**src/rtl/histogram_frame_ctrl.sv**
```systemverilog
// histogram_frame_ctrl: sequences one histogram bank through accumulate,
// readout and clear for each frame.
// The optional trailer word is enabled by defining CHECKSUM_TRAILER_EN. When it
// is defined, a wrapping DATA_W-bit sum of all bin words follows the last bin
// and carries out_last.
//
// state     | meaning
// ----------+--------------------------------------------------------------
// S_IDLE    | waiting for frame_start, histogram in write mode
// S_ACCUM   | frame in progress, pixel strobes gated through to histogram
// S_RD_WAIT | hist_bin driven, waiting out the histogram read latency
// S_SEND    | word held on out_data/out_valid until the consumer accepts it
// S_CLEAR   | one-cycle clear pulse to histogram, then back to idle
module histogram_frame_ctrl #(
  parameter int BINS   = 1024,
  parameter int BIN_AW = 10,
  parameter int DATA_W = 24,
  parameter int RD_LAT = 4
) (
  input  logic              clk,
  input  logic              rst,
  input  logic              frame_start,
  input  logic              frame_end,
  input  logic              pixel_valid,
  output logic              hist_pixel_valid,
  output logic              hist_rw,
  output logic [BIN_AW-1:0] hist_bin,
  input  logic [DATA_W-1:0] hist_data,
  output logic              hist_clr,
  output logic [DATA_W-1:0] out_data,
  output logic              out_valid,
  input  logic              out_ready,
  output logic              out_last,
  output logic              busy,
  output logic [7:0]        drop_cnt
);

  typedef enum logic [2:0] {
    S_IDLE,
    S_ACCUM,
    S_RD_WAIT,
    S_SEND,
    S_CLEAR
  } state_t;

  localparam logic [BIN_AW-1:0] BIN_LAST  = BIN_AW'(BINS - 1);
  // The bin counter sits at 0 throughout ACCUM, so the first bin address has
  // already been stable for one cycle when RD_WAIT is entered; later bins pay
  // the full latency after the address changes on the handshake.
  localparam logic [3:0]        LAT_FIRST = 4'(RD_LAT - 1);
  localparam logic [3:0]        LAT_FULL  = 4'(RD_LAT);

  state_t              state_q, state_d;
  logic [BIN_AW-1:0]   bin_q, bin_d;
  logic [3:0]          lat_q, lat_d;
  logic [DATA_W-1:0]   data_q, data_d;
  logic [7:0]          drop_q, drop_d;
  logic                hs;
`ifdef CHECKSUM_TRAILER_EN
  logic [DATA_W-1:0]   sum_q, sum_d;
  logic                trl_q, trl_d;
`endif

  // State and datapath registers, synchronous reset
  always_ff @(posedge clk) begin
    if (rst) begin
      state_q <= S_IDLE;
      bin_q   <= '0;
      lat_q   <= '0;
      data_q  <= '0;
      drop_q  <= '0;
`ifdef CHECKSUM_TRAILER_EN
      sum_q   <= '0;
      trl_q   <= 1'b0;
`endif
    end else begin
      state_q <= state_d;
      bin_q   <= bin_d;
      lat_q   <= lat_d;
      data_q  <= data_d;
      drop_q  <= drop_d;
`ifdef CHECKSUM_TRAILER_EN
      sum_q   <= sum_d;
      trl_q   <= trl_d;
`endif
    end
  end

  // Next-state, bin walk, read-latency down-counter and drop counting
  always_comb begin
    state_d = state_q;
    bin_d   = bin_q;
    lat_d   = lat_q;
    data_d  = data_q;
    drop_d  = drop_q;
`ifdef CHECKSUM_TRAILER_EN
    sum_d   = sum_q;
    trl_d   = trl_q;
`endif
    hs = (state_q == S_SEND) && out_ready;

    if (frame_start && (state_q == S_RD_WAIT || state_q == S_SEND ||
                        state_q == S_CLEAR) && (drop_q != 8'hFF)) begin
      drop_d = drop_q + 8'd1;
    end

    case (state_q)
      S_IDLE: begin
        if (frame_start) state_d = S_ACCUM;
      end
      S_ACCUM: begin
        if (frame_end) begin
          state_d = S_RD_WAIT;
          bin_d   = '0;
          lat_d   = LAT_FIRST;
`ifdef CHECKSUM_TRAILER_EN
          sum_d   = '0;
          trl_d   = 1'b0;
`endif
        end
      end
      S_RD_WAIT: begin
        if (lat_q == 4'd0) begin
          data_d  = hist_data;
          state_d = S_SEND;
        end else begin
          lat_d = lat_q - 4'd1;
        end
      end
      S_SEND: begin
        if (hs) begin
`ifdef CHECKSUM_TRAILER_EN
          if (trl_q) begin
            state_d = S_CLEAR;
            bin_d   = '0;
            trl_d   = 1'b0;
          end else if (bin_q == BIN_LAST) begin
            // Trailer goes out straight from SEND; hist_bin stays put.
            sum_d  = sum_q + data_q;
            data_d = sum_q + data_q;
            trl_d  = 1'b1;
          end else begin
            sum_d   = sum_q + data_q;
            bin_d   = bin_q + 1'b1;
            lat_d   = LAT_FULL;
            state_d = S_RD_WAIT;
          end
`else
          if (bin_q == BIN_LAST) begin
            state_d = S_CLEAR;
            bin_d   = '0;
          end else begin
            bin_d   = bin_q + 1'b1;
            lat_d   = LAT_FULL;
            state_d = S_RD_WAIT;
          end
`endif
        end
      end
      S_CLEAR: begin
        state_d = S_IDLE;
      end
      default: begin
        state_d = S_IDLE;
      end
    endcase
  end

  assign hist_pixel_valid = pixel_valid && (state_q == S_ACCUM);
  assign hist_rw          = (state_q == S_IDLE) || (state_q == S_ACCUM) ||
                            (state_q == S_CLEAR);
  assign hist_bin         = bin_q;
  assign hist_clr         = (state_q == S_CLEAR);
  assign out_data         = data_q;
  assign out_valid        = (state_q == S_SEND);
`ifdef CHECKSUM_TRAILER_EN
  assign out_last         = (state_q == S_SEND) && trl_q;
`else
  assign out_last         = (state_q == S_SEND) && (bin_q == BIN_LAST);
`endif
  assign busy             = (state_q != S_IDLE);
  assign drop_cnt         = drop_q;

endmodule

```
**config.mk**
```make
export PLATFORM = ihp-sg13g2
export DESIGN_NAME = histogram_frame_ctrl
export DESIGN_NICKNAME = d
export VERILOG_FILES = /design/src/rtl/histogram_frame_ctrl.sv
export SDC_FILE = /design/constraint.sdc
export NUM_CORES = 1
export LEC_CHECK = 0
export BUFFER_PORTS_ARGS = -buffer_cell sg13g2_buf_2
export CORE_MARGIN = 25
export CORE_UTILIZATION = 30
export CTS_CLUSTER_DIAMETER = 80
export DETAILED_ROUTE_END_ITERATION = 10
export PLACE_DENSITY = 0.6
export SYNTH_ARGS = -nofsm -noshare
export SYNTH_HDL_FRONTEND = slang
export SYNTH_SLANG_ARGS = --single-unit
export TNS_END_PERCENT = 1
```
**constraint.sdc**
```tcl
create_clock -name clk -period 2.5 [get_ports clk]
set_input_delay 0.75 -clock clk [delete_from_list [all_inputs] [get_ports clk]]
set_output_delay 0.75 -clock clk [all_outputs]
set_load 0.03 [all_outputs]
```
* Yosys cells after proc, flatten, opt, wreduce, memory -nomap -nowiden
Cells that the tools add are included.
Cells by class: add/subtract/negate cells 3, equal/unequal tests 12, mux-type cells 15, reductions and logical operators 18
Operators by type and width (number):
- 2-to-1 mux 10 bit | 3
- one-hot mux 10 bit (2 select lines) | 1
- 2-to-1 mux 4 bit | 4
- 2-to-1 mux 3 bit | 5
- one-hot mux 3 bit (4 select lines) | 1
- one-hot mux 4 bit (3 select lines) | 1
- adder 10 x 1 -> 10 bit, second input constant | 1
- equality test 10 bit, second input constant | 1
- adder 8 x 1 -> 8 bit, second input constant | 1
- inequality test 2 bit, second input constant | 4
- inequality test 8 bit, second input constant | 1
- equality test 3 x 2 -> 1 bit, second input constant | 2
- nonzero test 3 bit | 2
- logical AND 1 bit | 5
- AND reduction 5 bit | 1
- zero test 4 bit | 1
- logical OR 1 bit | 4
- inequality test 2 x 1 -> 1 bit, second input constant | 2
- AND reduction 4 bit | 1
- subtractor 4 x 1 -> 4 bit, second input constant | 1
- equality test 3 x 1 -> 1 bit, second input constant | 1
- equality test 3 bit, second input constant | 1
- zero test 3 bit | 1
- AND reduction 3 bit | 1
- other kinds (2) | 2
Storage, ports and cells: flip-flop bits (word level) 49, bits of input ports 30, word-level logic and storage cells 53

* Longest topological paths before layout
Gate-level depths: netlist of the first run.
depth in word-level cells 5, gate-level depth with buffers 7

* Worst setup path before layout of the first run
Ideal clock, no wire load.
kind input port to output port, from in pixel_valid, to out hist_pixel_valid, data arrival time 1185 ps, data required time 1750 ps, setup slack 565 ps, stages on the path 2, path buffers 0, cells stage by stage inv_1 -> nor4_1
Between the ends: word-level cells in the longest chain between the ends 1
Ends and longest elaborated chain:
- start: declaration | RTL line 24 | input logic pixel_valid,
- logical AND 1 bit | RTL line 169 | assign hist_pixel_valid = pixel_valid && (state_q == S_ACCUM);
- end: declaration | RTL line 25 | output logic hist_pixel_valid,
Every way passes these cells.

* Final worst setup path of the first run
from reg state_q[0], to out out_last
Between the ends: word-level cells in the longest chain between the ends 2
Ends and longest elaborated chain:
- start: declaration | RTL line 53 | state_t state_q, state_d;
- start signal: assignment | RTL line 77 | state_q <= state_d;
- equality test 3 x 2 -> 1 bit | RTL line 179 | assign out_last = (state_q == S_SEND) && (bin_q == BIN_LAST);
- logical AND 1 bit | RTL line 179
- end: declaration | RTL line 33 | output logic out_last,
Every way passes these cells.

==> results.sh, run 1 <==
export IMPL_status="completed"
export IMPL_yosysSeqAreaShare_pct=50.6
export IMPL_cp_slowest_cell="dfrbpq_1"
export IMPL_cts_hold_buffers=0
export IMPL_worst_pin_slew_ns=0.348
export IMPL_grt_util_all_layers_pct=4.24
export IMPL_drive_above_1_share_pct=33.1
export IMPL_p_total_uw=1580
export IMPL_routed_wl_um=9520
export IMPL_clock_sinks=49
export IMPL_slew_headroom_pct=86.1
export IMPL_power_density_nw_per_um2=270
export IMPL_io_buffers=77
export IMPL_drt_pass1_iterations=4
export IMPL_dp_hpwl_um=7740
export IMPL_synth_comb_area_leader="simple AND/OR/NAND/NOR gates"
export IMPL_cts_path_max_buffers=2
export IMPL_final_common_cell="buf_2"
export IMPL_gp_congestion=0.530
export IMPL_rsz0062_at_grt="false"
export IMPL_synthSimpleGateAreaFrac_pct=25.7
export IMPL_maxCapViolations=0
export IMPL_leakage_uw=0.601
export IMPL_synth_area_per_cell_um2=17.4
export IMPL_fin_crit_sh_pct=76.5
export IMPL_hold_viol_final=0
export IMPL_post_drt_wl_per_cell_um=22.8
export IMPL_synth_top_cell_area_share_pct=50.6
export IMPL_dr_first_iter_drc_count=85
export IMPL_grt_overflow=0
export IMPL_final_cells=417
export IMPL_fin_crit_ns=1.91
export IMPL_clockRootBuffer="buf_4"
export IMPL_num_vias=2149
export IMPL_grt_pass1_wl_um=14600
export IMPL_cts_tree="done"
export IMPL_skew_ns=0.00557
export IMPL_hp_class="flop to flop"
export IMPL_muxShareOfSynthArea_pct=1.91
export IMPL_synthXorXnorAreaFrac_pct=3.06
export IMPL_postCtsSetupRepairBufs=0
export IMPL_timing_final_ws_setup_ns=0.588
export IMPL_yosys_cell_types_count=37
export IMPL_synthToLayoutAreaGrowth_pct=23.4
export IMPL_clock_fmax_mhz=523
export IMPL_start_util_pct=31.3
export IMPL_path_class="flop to output port"
export IMPL_path_cells="nor2b_2, and4_1, nand2_1, inv_1, buf_2"
export IMPL_yosys_register_bits=49
export IMPL_drv_fanout=0
export IMPL_cts_resized_gates=0
export IMPL_drtAntennaViolNets=0
export IMPL_numCtsBuffers=9
export IMPL_post_place_ws_ns=0.660
export IMPL_die_w_um=176
export IMPL_setup_tns_final_ns=0
export IMPL_slew_violations=0
export IMPL_synth_area_um2=4740
export IMPL_synth_compound_area_share_pct=12.7
export IMPL_required_ns=1.75
export IMPL_grt_max_degree=9
export IMPL_clk_latency_ns=0.23
export IMPL_worstSetupEndpointType="output port"
export IMPL_arrival_ns=1.16
export IMPL_ir_drop_mv=2.76
export IMPL_cp_max_fo=8
export IMPL_std_cell_rows=32
export IMPL_via_per_inst=5.15
export IMPL_dieHeight_um=176
export IMPL_ios=78
export IMPL_clk_pin_slew_ns=0.05
export IMPL_final_cell_mix="buf_2 (78), dfrbpq_1 (49), tiehi (49)"
export IMPL_placed_cells=401
export IMPL_diodes=0
export IMPL_antenna_found_initial=0
export IMPL_drc_errors=0
export IMPL_synth_area_leaders="dfrbpq_1 (51%), nand2_1 (6.9%), a21oi_2 (6.4%)"
export IMPL_synth_largest_area_cell="dfrbpq_1"
export IMPL_syn_instance_count=273
export IMPL_cp_start_kind="flop"
export IMPL_max_stage_delay_ns=0.28
export IMPL_dieArea_um2=30900
export IMPL_nets=442
export IMPL_htreeDepth=3
export IMPL_taps=0
export IMPL_finalSetupViolCount=0
export IMPL_core_um2=15200
export IMPL_synth_ff_type="dfrbpq_1"
export IMPL_synth_warnings=1
export IMPL_grt_pass1_vias=2249
## power by group
group	switching [µW]	internal (µW)	total (µW)
clock	181	141	323
combinational	98.1	58.7	157
sequential	13.6	1090	1100
total	293	1290	1580
## registers in the layout (all words and copies together), names as in the netlist
| register | count |
|---|---|
| state_q | 3 |
| hist_bin | 10 |
| out_data | 24 |
| drop_cnt | 8 |
| lat_q | 4 |
## per-layer routing
metal   routed length (µm)  global-route usage [%]
Metal2                4880                    10.3
Metal3                4480                    7.02
Metal4                 159                       0
Metal5                   0                       0
## cell families after synthesis
| group | after synthesis |
|---|---|
| AOI/OAI and AO/OA | 52 |
| xor gates and xnor gates | 10 |
| buffers and inverters | 23 |
| and+or+nand+nor | 133 |
| DFF | 49 |
| other | 1 |
| muxes | 5 |
## cells in the mapped netlist (4+ instances only)
master and number:
nand3_1 5, nor3_2 4, nand4_1 4, nor2_1 17, nand2_1 45, buf_8 4
xnor2_1 5, dfrbpq_1 49, and2_1 5, nor3_1 6, buf_1 5, xor2_1 5
a21oi_2 21, nand2_2 22, o21ai_1 7, inv_1 9, mux2_1 5, a21oi_1 19
nand2b_1 6
## cell type report
class	instances	area, µm²
fillers	987	9300
flip-flops and latches	49	2400
multi-input cells	200	2060
repair buffers	94	824
tie cells	49	356
clock buffers	9	131
inverters	9	49.0
clock inverters	7	38.1
## critical path, delay by kind of cell, from the launching register on
family	cells	cell delay, ns
AND/OR/NAND/NOR	3	0.48
flip-flops	1	0.28
buffers and inverters	2	0.17
## worst paths after layout
| kind | from | to | slack (ns) | cells after the start |
|---|---|---|---|---|
| setup reg to reg | state_q[2]$_SDFFE_PP0P_ | out_data[17]$_SDFFE_PP0P_ | 1.08 | 6 |
| setup / recovery | state_q[0]$_SDFFE_PP0P_ | out_last | 0.59 | 5 |
| hold reg to reg | out_data[1]$_SDFFE_PP0P_ | out_data[1]$_SDFFE_PP0P_ | 0.30 | 2 |
| hold / removal | out_data[1]$_SDFFE_PP0P_ | out_data[1]$_SDFFE_PP0P_ | 0.30 | 2 |
## stage by stage
| stage | util, % | hold WS, ns | area (µm²) |
|---|---|---|---|
| after detailed placement | 37.5 | 0.283 | 5690 |
| after global routing | 38.6 | 0.318 | 5860 |
| after floorplan | - | 0.262 | 5090 |
| after global placement | 37.5 | 0.277 | 5690 |
| after CTS | 38.6 | 0.299 | 5860 |
| final | 38.6 | 0.296 | 5860 |
Note: power is estimated with default switching activity, not from simulation.
==> inputs of run 2 (changes only) <==
--- a/config.mk
+++ b/config.mk
@@ -5,12 +5,13 @@
 export SDC_FILE = /design/constraint.sdc
 export NUM_CORES = 1
 export LEC_CHECK = 0
+export ABC_AREA = 1
 export BUFFER_PORTS_ARGS = -buffer_cell sg13g2_buf_2
 export CORE_MARGIN = 25
 export CORE_UTILIZATION = 30
 export CTS_CLUSTER_DIAMETER = 80
 export DETAILED_ROUTE_END_ITERATION = 10
-export PLACE_DENSITY = 0.6
+export PLACE_DENSITY = 0.63
 export SYNTH_ARGS = -nofsm -noshare
 export SYNTH_HDL_FRONTEND = slang
 export SYNTH_SLANG_ARGS = --single-unit
==> constraint.sdc (replaced) <==
create_clock -name clk -period 1.7 [get_ports clk]
set_input_delay 0.51 -clock clk [delete_from_list [all_inputs] [get_ports clk]]
set_output_delay 0.51 -clock clk [all_outputs]
set_load 0.03 [all_outputs]
==> run 2 against run 1 <==
- first-iteration DRC count is 21% lower
- critical path depth increased by 2
- worst setup slack got worse by 0.57 ns
- final cell count grew 4.6%
==> results.sh, run 2 <==
export IMPL_io_buffers=77
export IMPL_yosysSeqAreaShare_pct=56.1
export IMPL_synth_area_per_cell_um2=15.4
export IMPL_core_um2=13900
export IMPL_synth_most_common_cell="dfrbpq_1"
export IMPL_ir_drop_mv=9.20
export IMPL_fin_crit_sh_pct=98.9
export IMPL_status="completed"
export IMPL_dieArea_um2=28700
export IMPL_antenna_found_initial=0
export IMPL_fin_crit_ns=1.68
export IMPL_p_total_uw=3440
export IMPL_post_drt_wl_per_cell_um=21.5
export IMPL_r2r_end="hist_bin[3]$_SDFFE_PP0P_"
export IMPL_whs_path_depth=2
export IMPL_clk_latency_ns=0.23
export IMPL_dr_first_iter_drc_count=67
export IMPL_arrival_ns=1.17
export IMPL_grt_pass1_wl_um=14200
export IMPL_gp_congestion=0.554
export IMPL_postLayoutCellArea_um2=5640
export IMPL_cts_hold_buffers=0
export IMPL_skew_ns=0.00387
export IMPL_path_class="flop to output port"
export IMPL_wl_metal4_um=104
export IMPL_grt_max_degree=9
export IMPL_die_w_um=169
export IMPL_yosys_register_bits=49
export IMPL_drv_fanout=0
export IMPL_rsz0062_at_grt="true"
export IMPL_finalSetupViolCount=0
export IMPL_synthToLayoutAreaGrowth_pct=31.9
export IMPL_power_density_nw_per_um2=609
export IMPL_worstSetupEndpointType="output port"
export IMPL_start_util_pct=30.8
export IMPL_place_area_um2=5400
export IMPL_synth_largest_area_cell="dfrbpq_1"
export IMPL_slew_violations=0
export IMPL_required_ns=1.19
export IMPL_fill_cells=923
export IMPL_taps=0
export IMPL_dp_hpwl_um=7590
export IMPL_path_buf_inv=2
export IMPL_r2r_start="state_q[2]$_SDFFE_PP0P_"
export IMPL_drtAntennaViolNets=0
export IMPL_max_stage_delay_ns=0.20
export IMPL_cp_top_family="simple AND/OR/NAND/NOR gates"
export IMPL_diodes=0
export IMPL_cp_start_kind="flop"
export IMPL_worst_pin_slew_ns=0.368
export IMPL_cp_max_fo=4
export IMPL_via_per_inst=5.02
export IMPL_clk_pin_slew_ns=0.05
export IMPL_yosys_cell_types_count=25
export IMPL_clock_fmax_mhz=595
export IMPL_finish_utilization_pct=40.6
export IMPL_grt_util_all_layers_pct=4.43
export IMPL_final_common_cell="buf_2"
export IMPL_final_cells=436
export IMPL_largest_register_ffs=24
export IMPL_wl_metal2_um=4600
export IMPL_maxCapViolations=0
export IMPL_slew_headroom_pct=85.3
export IMPL_cp_slowest_cell="dfrbpq_2"
export IMPL_numCtsBuffers=9
export IMPL_placed_cells=413
export IMPL_nets=461
export IMPL_syn_instance_count=278
export IMPL_leakage_uw=0.530
export IMPL_synth_area_leaders="dfrbpq_1 (56%), a21oi_1 (8.9%), o21ai_1 (6.1%)"
export IMPL_num_vias=2190
export IMPL_r2r_cells=10
export IMPL_grt_pass1_vias=2239
export IMPL_dieHeight_um=169
export IMPL_path_common_cell="nor3_2"
export IMPL_setup_tns_final_ns=0
export IMPL_synth_top_cells_by_count="dfrbpq_1 (49), inv_1 (46), a21oi_1 (42), o21ai_1 (29), nor2_1 (26)"
export IMPL_synth_area_um2=4280
export IMPL_clockRootBuffer="buf_4"
export IMPL_clock_sinks=49
export IMPL_drt_pass1_iterations=4
export IMPL_final_cell_mix="buf_2 (81), inv_1 (52), tiehi (49)"
export IMPL_grt_overflow=0
export IMPL_cts_path_max_buffers=2
export IMPL_routed_wl_um=9350
export IMPL_hold_viol_final=0
export IMPL_drive_above_1_share_pct=24.5
export IMPL_hp_class="flop to flop"
export IMPL_hold_start="out_data[14]$_SDFFE_PP0P_"
export IMPL_reg2reg_slack_ns=0.15
export IMPL_synth_warnings=1
export IMPL_hold_end="out_data[14]$_SDFFE_PP0P_"
export IMPL_htreeDepth=3
export IMPL_cts_tree="done"
export IMPL_drc_errors=0
export IMPL_dr_wl_metal3_um=4650
export IMPL_synth_ff_type="dfrbpq_1"
export IMPL_path_cells="nand2_2, nor3_2, nand4_1, nor3_2, nand3_1, inv_2, buf_8"
export IMPL_synth_top_cell_area_share_pct=56.1
export IMPL_std_cell_rows=31
export IMPL_ios=78
run 2: cell types whose count changed after synthesis, moves of 5 or more:
cell,delta
inv_1,+37
a21oi_1,+23
o21ai_1,+22
nand2_1,-28
nor2_1,+9
mux2_1,-5
a21oi_2,-21
nor3_1,+14
nand2b_1,-5
buf_1,+5
xor2_1,-5
nand2_2,-20
run 2: metal layers:
layer	part of all wire, %	vias to the layer above	GRT usage [%]
Metal4	1.1	0	0
Metal1	-	1208	-
Metal5	0	-	0
Metal3	50	29	7.84
Metal2	49	953	10.1
run 2: tightest hold or removal path, cell delays in order, from the launching register on:
cell	delay [ns]
dfrbpq_1	0.18
inv_1	0.03
a21oi_1	0.05
run 2: kinds of logic after synthesis:
family / share of synthesized area [%]
simple gates: 19.1
buf+inv: 8.65
flops: 56.1
xor+xnor: 0.339
compound gates: 15.6
other cells: 0.170
run 2: per-stage QoR:
stage | setup WS, ns | hold slack, ns
floorplan | 0.0307 | 0.267
global placement | 0.188 | 0.273
detailed placement | 0.143 | 0.278
CTS | -0.0253 | 0.293
global route | -0.101 | 0.302
finish | 0.0185 | 0.288
run 2: what timing repair did:
| action | in CTS | in global routing |
|---|---|---|
| setup buffers | 4 | 3 |
| pin swaps | 4 | 3 |
| setup endpoints to repair | 1 | 2 |
| resized for setup | 5 | 1 |
run 2: cell type report:
| class | count | area (µm²) | share of cell area [%] |
|---|---|---|---|
| clock buffer | 9 | 131 | 2.32 |
| multi-input combinational | 167 | 1500 | 26.6 |
| clock inverter | 7 | 38.1 | 0.675 |
| sequential | 49 | 2410 | 42.7 |
| tie | 49 | 356 | 6.30 |
| inverter | 50 | 285 | 5.05 |
| timing repair buffer | 105 | 925 | 16.4 |
run 2: how the worst max path moves through the flow:
| stage | from | end | cells after the start |
|---|---|---|---|
| floorplan | hist_bin[0]$_SDFFE_PP0P_ | out_last | 6 |
| CTS | hist_bin[0]$_SDFFE_PP0P_ | out_last | 7 |
| finish | hist_bin[0]$_SDFFE_PP0P_ | out_last | 7 |
| global placement | hist_bin[0]$_SDFFE_PP0P_ | out_last | 7 |
| detailed placement | state_q[2]$_SDFFE_PP0P_ | hist_bin[1]$_SDFFE_PP0P_ | 10 |
| global route | hist_bin[1]$_SDFFE_PP0P_ | out_last | 7 |
run 2: where the power goes:
| group | internal (µW) | switching (µW) | total, µW |
|---|---|---|---|
| combinational | 350 | 673 | 1020 |
| clock | 208 | 260 | 468 |
| sequential | 1870 | 77.4 | 1950 |
| total | 2430 | 1010 | 3440 |
==> inputs of run 3 (changes only) <==
--- a/config.mk
+++ b/config.mk
@@ -7,11 +7,14 @@
 export LEC_CHECK = 0
 export ABC_AREA = 1
 export BUFFER_PORTS_ARGS = -buffer_cell sg13g2_buf_2
+export CELL_PAD_IN_SITES_DETAIL_PLACEMENT = 0
+export CELL_PAD_IN_SITES_GLOBAL_PLACEMENT = 1
 export CORE_MARGIN = 25
 export CORE_UTILIZATION = 30
 export CTS_CLUSTER_DIAMETER = 80
 export DETAILED_ROUTE_END_ITERATION = 10
-export PLACE_DENSITY = 0.63
+export PLACE_DENSITY = 0.76
+export RECOVER_POWER = 25
 export SYNTH_ARGS = -nofsm -noshare
 export SYNTH_HDL_FRONTEND = slang
 export SYNTH_SLANG_ARGS = --single-unit
==> run 3 against run 2 <==
- the run now ends with negative setup slack unresolved
- sequential cell count did not move
- maximum frequency fell by 2.3%
- first-iteration DRC count rose by 79%
- non-clock buffer count is 12 higher
- global-route usage hardly changed
- power down 0.85%
- hold slack got worse by 0.0010 ns
- critical path type unchanged
- routed wire length shrank 0.26%
- clock power barely moved
==> results.sh, run 3 (synthesis results as in run 2) <==
export IMPL_synthToLayoutAreaGrowth_pct=33.5
export IMPL_crit_start="hist_bin[0]$_SDFFE_PP0P_"
export IMPL_cts_path_max_buffers=2
export IMPL_clk_pin_slew_ns=0.05
export IMPL_num_vias=2204
export IMPL_grt_pass1_vias=2243
export IMPL_cts_tree="done"
export IMPL_setup_tns_final_ns=-0.0213
export IMPL_dr_first_iter_drc_count=120
export IMPL_cp_start_kind="flop"
export IMPL_cp_num_cells=8
export IMPL_nets=473
export IMPL_skew_ns=0.00486
export IMPL_place_area_um2=5420
export IMPL_r2r_cells=17
export IMPL_grt_max_degree=9
export IMPL_via_per_inst=4.92
export IMPL_dieArea_um2=28700
export IMPL_ir_drop_mv=19.4
export IMPL_r2r_start="hist_bin[0]$_SDFFE_PP0P_"
export IMPL_fin_crit_sh_pct=101
export IMPL_max_stage_delay_ns=0.19
export IMPL_numCtsBuffers=9
export IMPL_whs_path_depth=2
export IMPL_fill_cells=909
export IMPL_io_buffers=77
export IMPL_gp_congestion=0.550
export IMPL_hp_class="flop to flop"
export IMPL_leakage_uw=0.529
export IMPL_comb_power_share_pct=29.4
export IMPL_clock_sinks=49
export IMPL_grt_overflow=0
export IMPL_switching_share_pct=29.5
export IMPL_core_um2=13900
export IMPL_seq_area_um2=2410
export IMPL_slew_violations=0
export IMPL_clk_latency_ns=0.23
export IMPL_taps=0
export IMPL_hold_start="out_data[20]$_SDFFE_PP0P_"
export IMPL_diodes=0
export IMPL_antenna_found_initial=0
export IMPL_clock_fmax_mhz=581
export IMPL_clockRootBuffer="buf_4"
export IMPL_grt_pass1_wl_um=14300
export IMPL_path_buf_inv=3
export IMPL_worst_pin_slew_ns=0.236
export IMPL_maxCapViolations=0
export IMPL_std_cell_rows=31
export IMPL_post_drt_wl_per_cell_um=20.8
export IMPL_r2r_end="hist_bin[6]$_SDFFE_PP0P_"
export IMPL_drv_fanout=0
export IMPL_path_cells="nand2_2, nor3_2, buf_1, nand4_1, nor3_2, nand3_1, inv_2, buf_8"
export IMPL_start_util_pct=30.8
export IMPL_cp_top_family="simple AND/OR/NAND/NOR gates"
export IMPL_p_clk_share_pct=13.7
export IMPL_path_common_cell="nor3_2"
export IMPL_slew_headroom_pct=90.6
export IMPL_final_cell_mix="buf_2 (57), buf_1 (57), inv_1 (51)"
export IMPL_rsz0062_at_grt="true"
export IMPL_ios=78
export IMPL_cp_slowest_cell="dfrbpq_2"
export IMPL_drt_pass1_iterations=4
export IMPL_drc_errors=0
export IMPL_cts_hold_buffers=0
export IMPL_dp_hpwl_um=7540
export IMPL_p_total_uw=3410
export IMPL_timing_final_ws_setup_ns=-0.0213
export IMPL_fin_crit_ns=1.72
export IMPL_hold_viol_final=0
export IMPL_violations="negative setup slack"
export IMPL_drive_above_1_share_pct=19.0
export IMPL_arrival_ns=1.21
export IMPL_largest_register_ffs=24
export IMPL_drtAntennaViolNets=0
export IMPL_grt_util_all_layers_pct=4.48
export IMPL_worstSetupEndpointType="output port"
export IMPL_path_class="flop to output port"
export IMPL_multi_input_area_um2=1500
export IMPL_required_ns=1.19
export IMPL_reg2reg_slack_ns=0.11
export IMPL_routed_wl_um=9330
export IMPL_hold_end="out_data[20]$_SDFFE_PP0P_"
export IMPL_internal_power_uw=2400
export IMPL_p_seq_share_pct=56.9
export IMPL_cp_max_fo=2
export IMPL_htreeDepth=3
export IMPL_status="finished, violations left"
export IMPL_die_w_um=169
export IMPL_power_density_nw_per_um2=597
export IMPL_finalSetupViolCount=1
export IMPL_dieHeight_um=169
export IMPL_switching_power_uw=1000
export IMPL_postLayoutCellArea_um2=5710
==> run 3: cell count changes in the layout (fill, tap and decap cells not counted) <==
cell / delta
dfrbpq_2: -1
buf_8: +1
buf_2: -24
buf_1: +34
dfrbpq_1: +1
inv_2: +1
buf_4: +1
inv_1: -1
==> run 3: routing by layer <==
metal	vias up	global-route usage [%]	wire length, µm	share of wire, %
Metal3	26	7.91	4630	50
Metal5	-	0	0	0
Metal4	0	0	107	1.1
Metal1	1236	-	-	-
Metal2	942	10.2	4590	49
==> run 3: final cells by class <==
| cell class | instances | area share [%] |
|---|---|---|
| Clock buffer | 9 | 2.29 |
| Multi-Input combinational cell | 167 | 26.3 |
| Inverter | 50 | 5.02 |
| Sequential cell | 49 | 42.1 |
| Tie cell | 49 | 6.23 |
| Timing Repair Buffer | 117 | 17.4 |
| Clock inverter | 7 | 0.667 |
==> run 3: worst max-delay path by stage <==
stage / slack (ns) / end
final: -0.02 / out_last
after global routing: -0.14 / out_last
after CTS: 0.002 / out_last
after detailed placement: 0.14 / out_last
after global placement: 0.19 / out_last
after floorplan: 0.03 / out_last
==> run 3: repair_timing <==
| action | CTS | global route |
|---|---|---|
| resized for setup | 3 | 4 |
| setup buffers | 20 | 2 |
| pin swaps | 3 | 5 |
| endpoints found under the setup margin | 1 | 6 |
==> run 3: per-stage QoR <==
stage / worst slack [ns] / instances / util (%) / hold WS, ns
finish: -0.0213 / 448 / 41.1 / 0.287
global route: -0.137 / 448 / 41.1 / 0.305
CTS: 0.00182 / 449 / 41.3 / 0.293
detailed placement: 0.136 / 413 / 39.0 / 0.279
global placement: 0.185 / 413 / 39.0 / 0.275
floorplan: 0.0307 / 326 / - / 0.267
==> run 3: power by group through the flow <==
stage | registers (µW) | clock network [µW] | logic, µW
final | 1940 | 468 | 1000
after floorplan | 2110 | 0 | 546
after CTS | 1940 | 499 | 1050
after global routing | 1950 | 547 | 1120
after detailed placement | 1970 | 0 | 1040
after global placement | 1970 | 0 | 1040
==> run 3: tightest hold or removal path, delay by kind of cell, from the launching register on <==
kind	cells	cell delay, ns
DFF	1	0.18
AOI/OAI and AO/OA	1	0.05
buffers and inverters	1	0.03
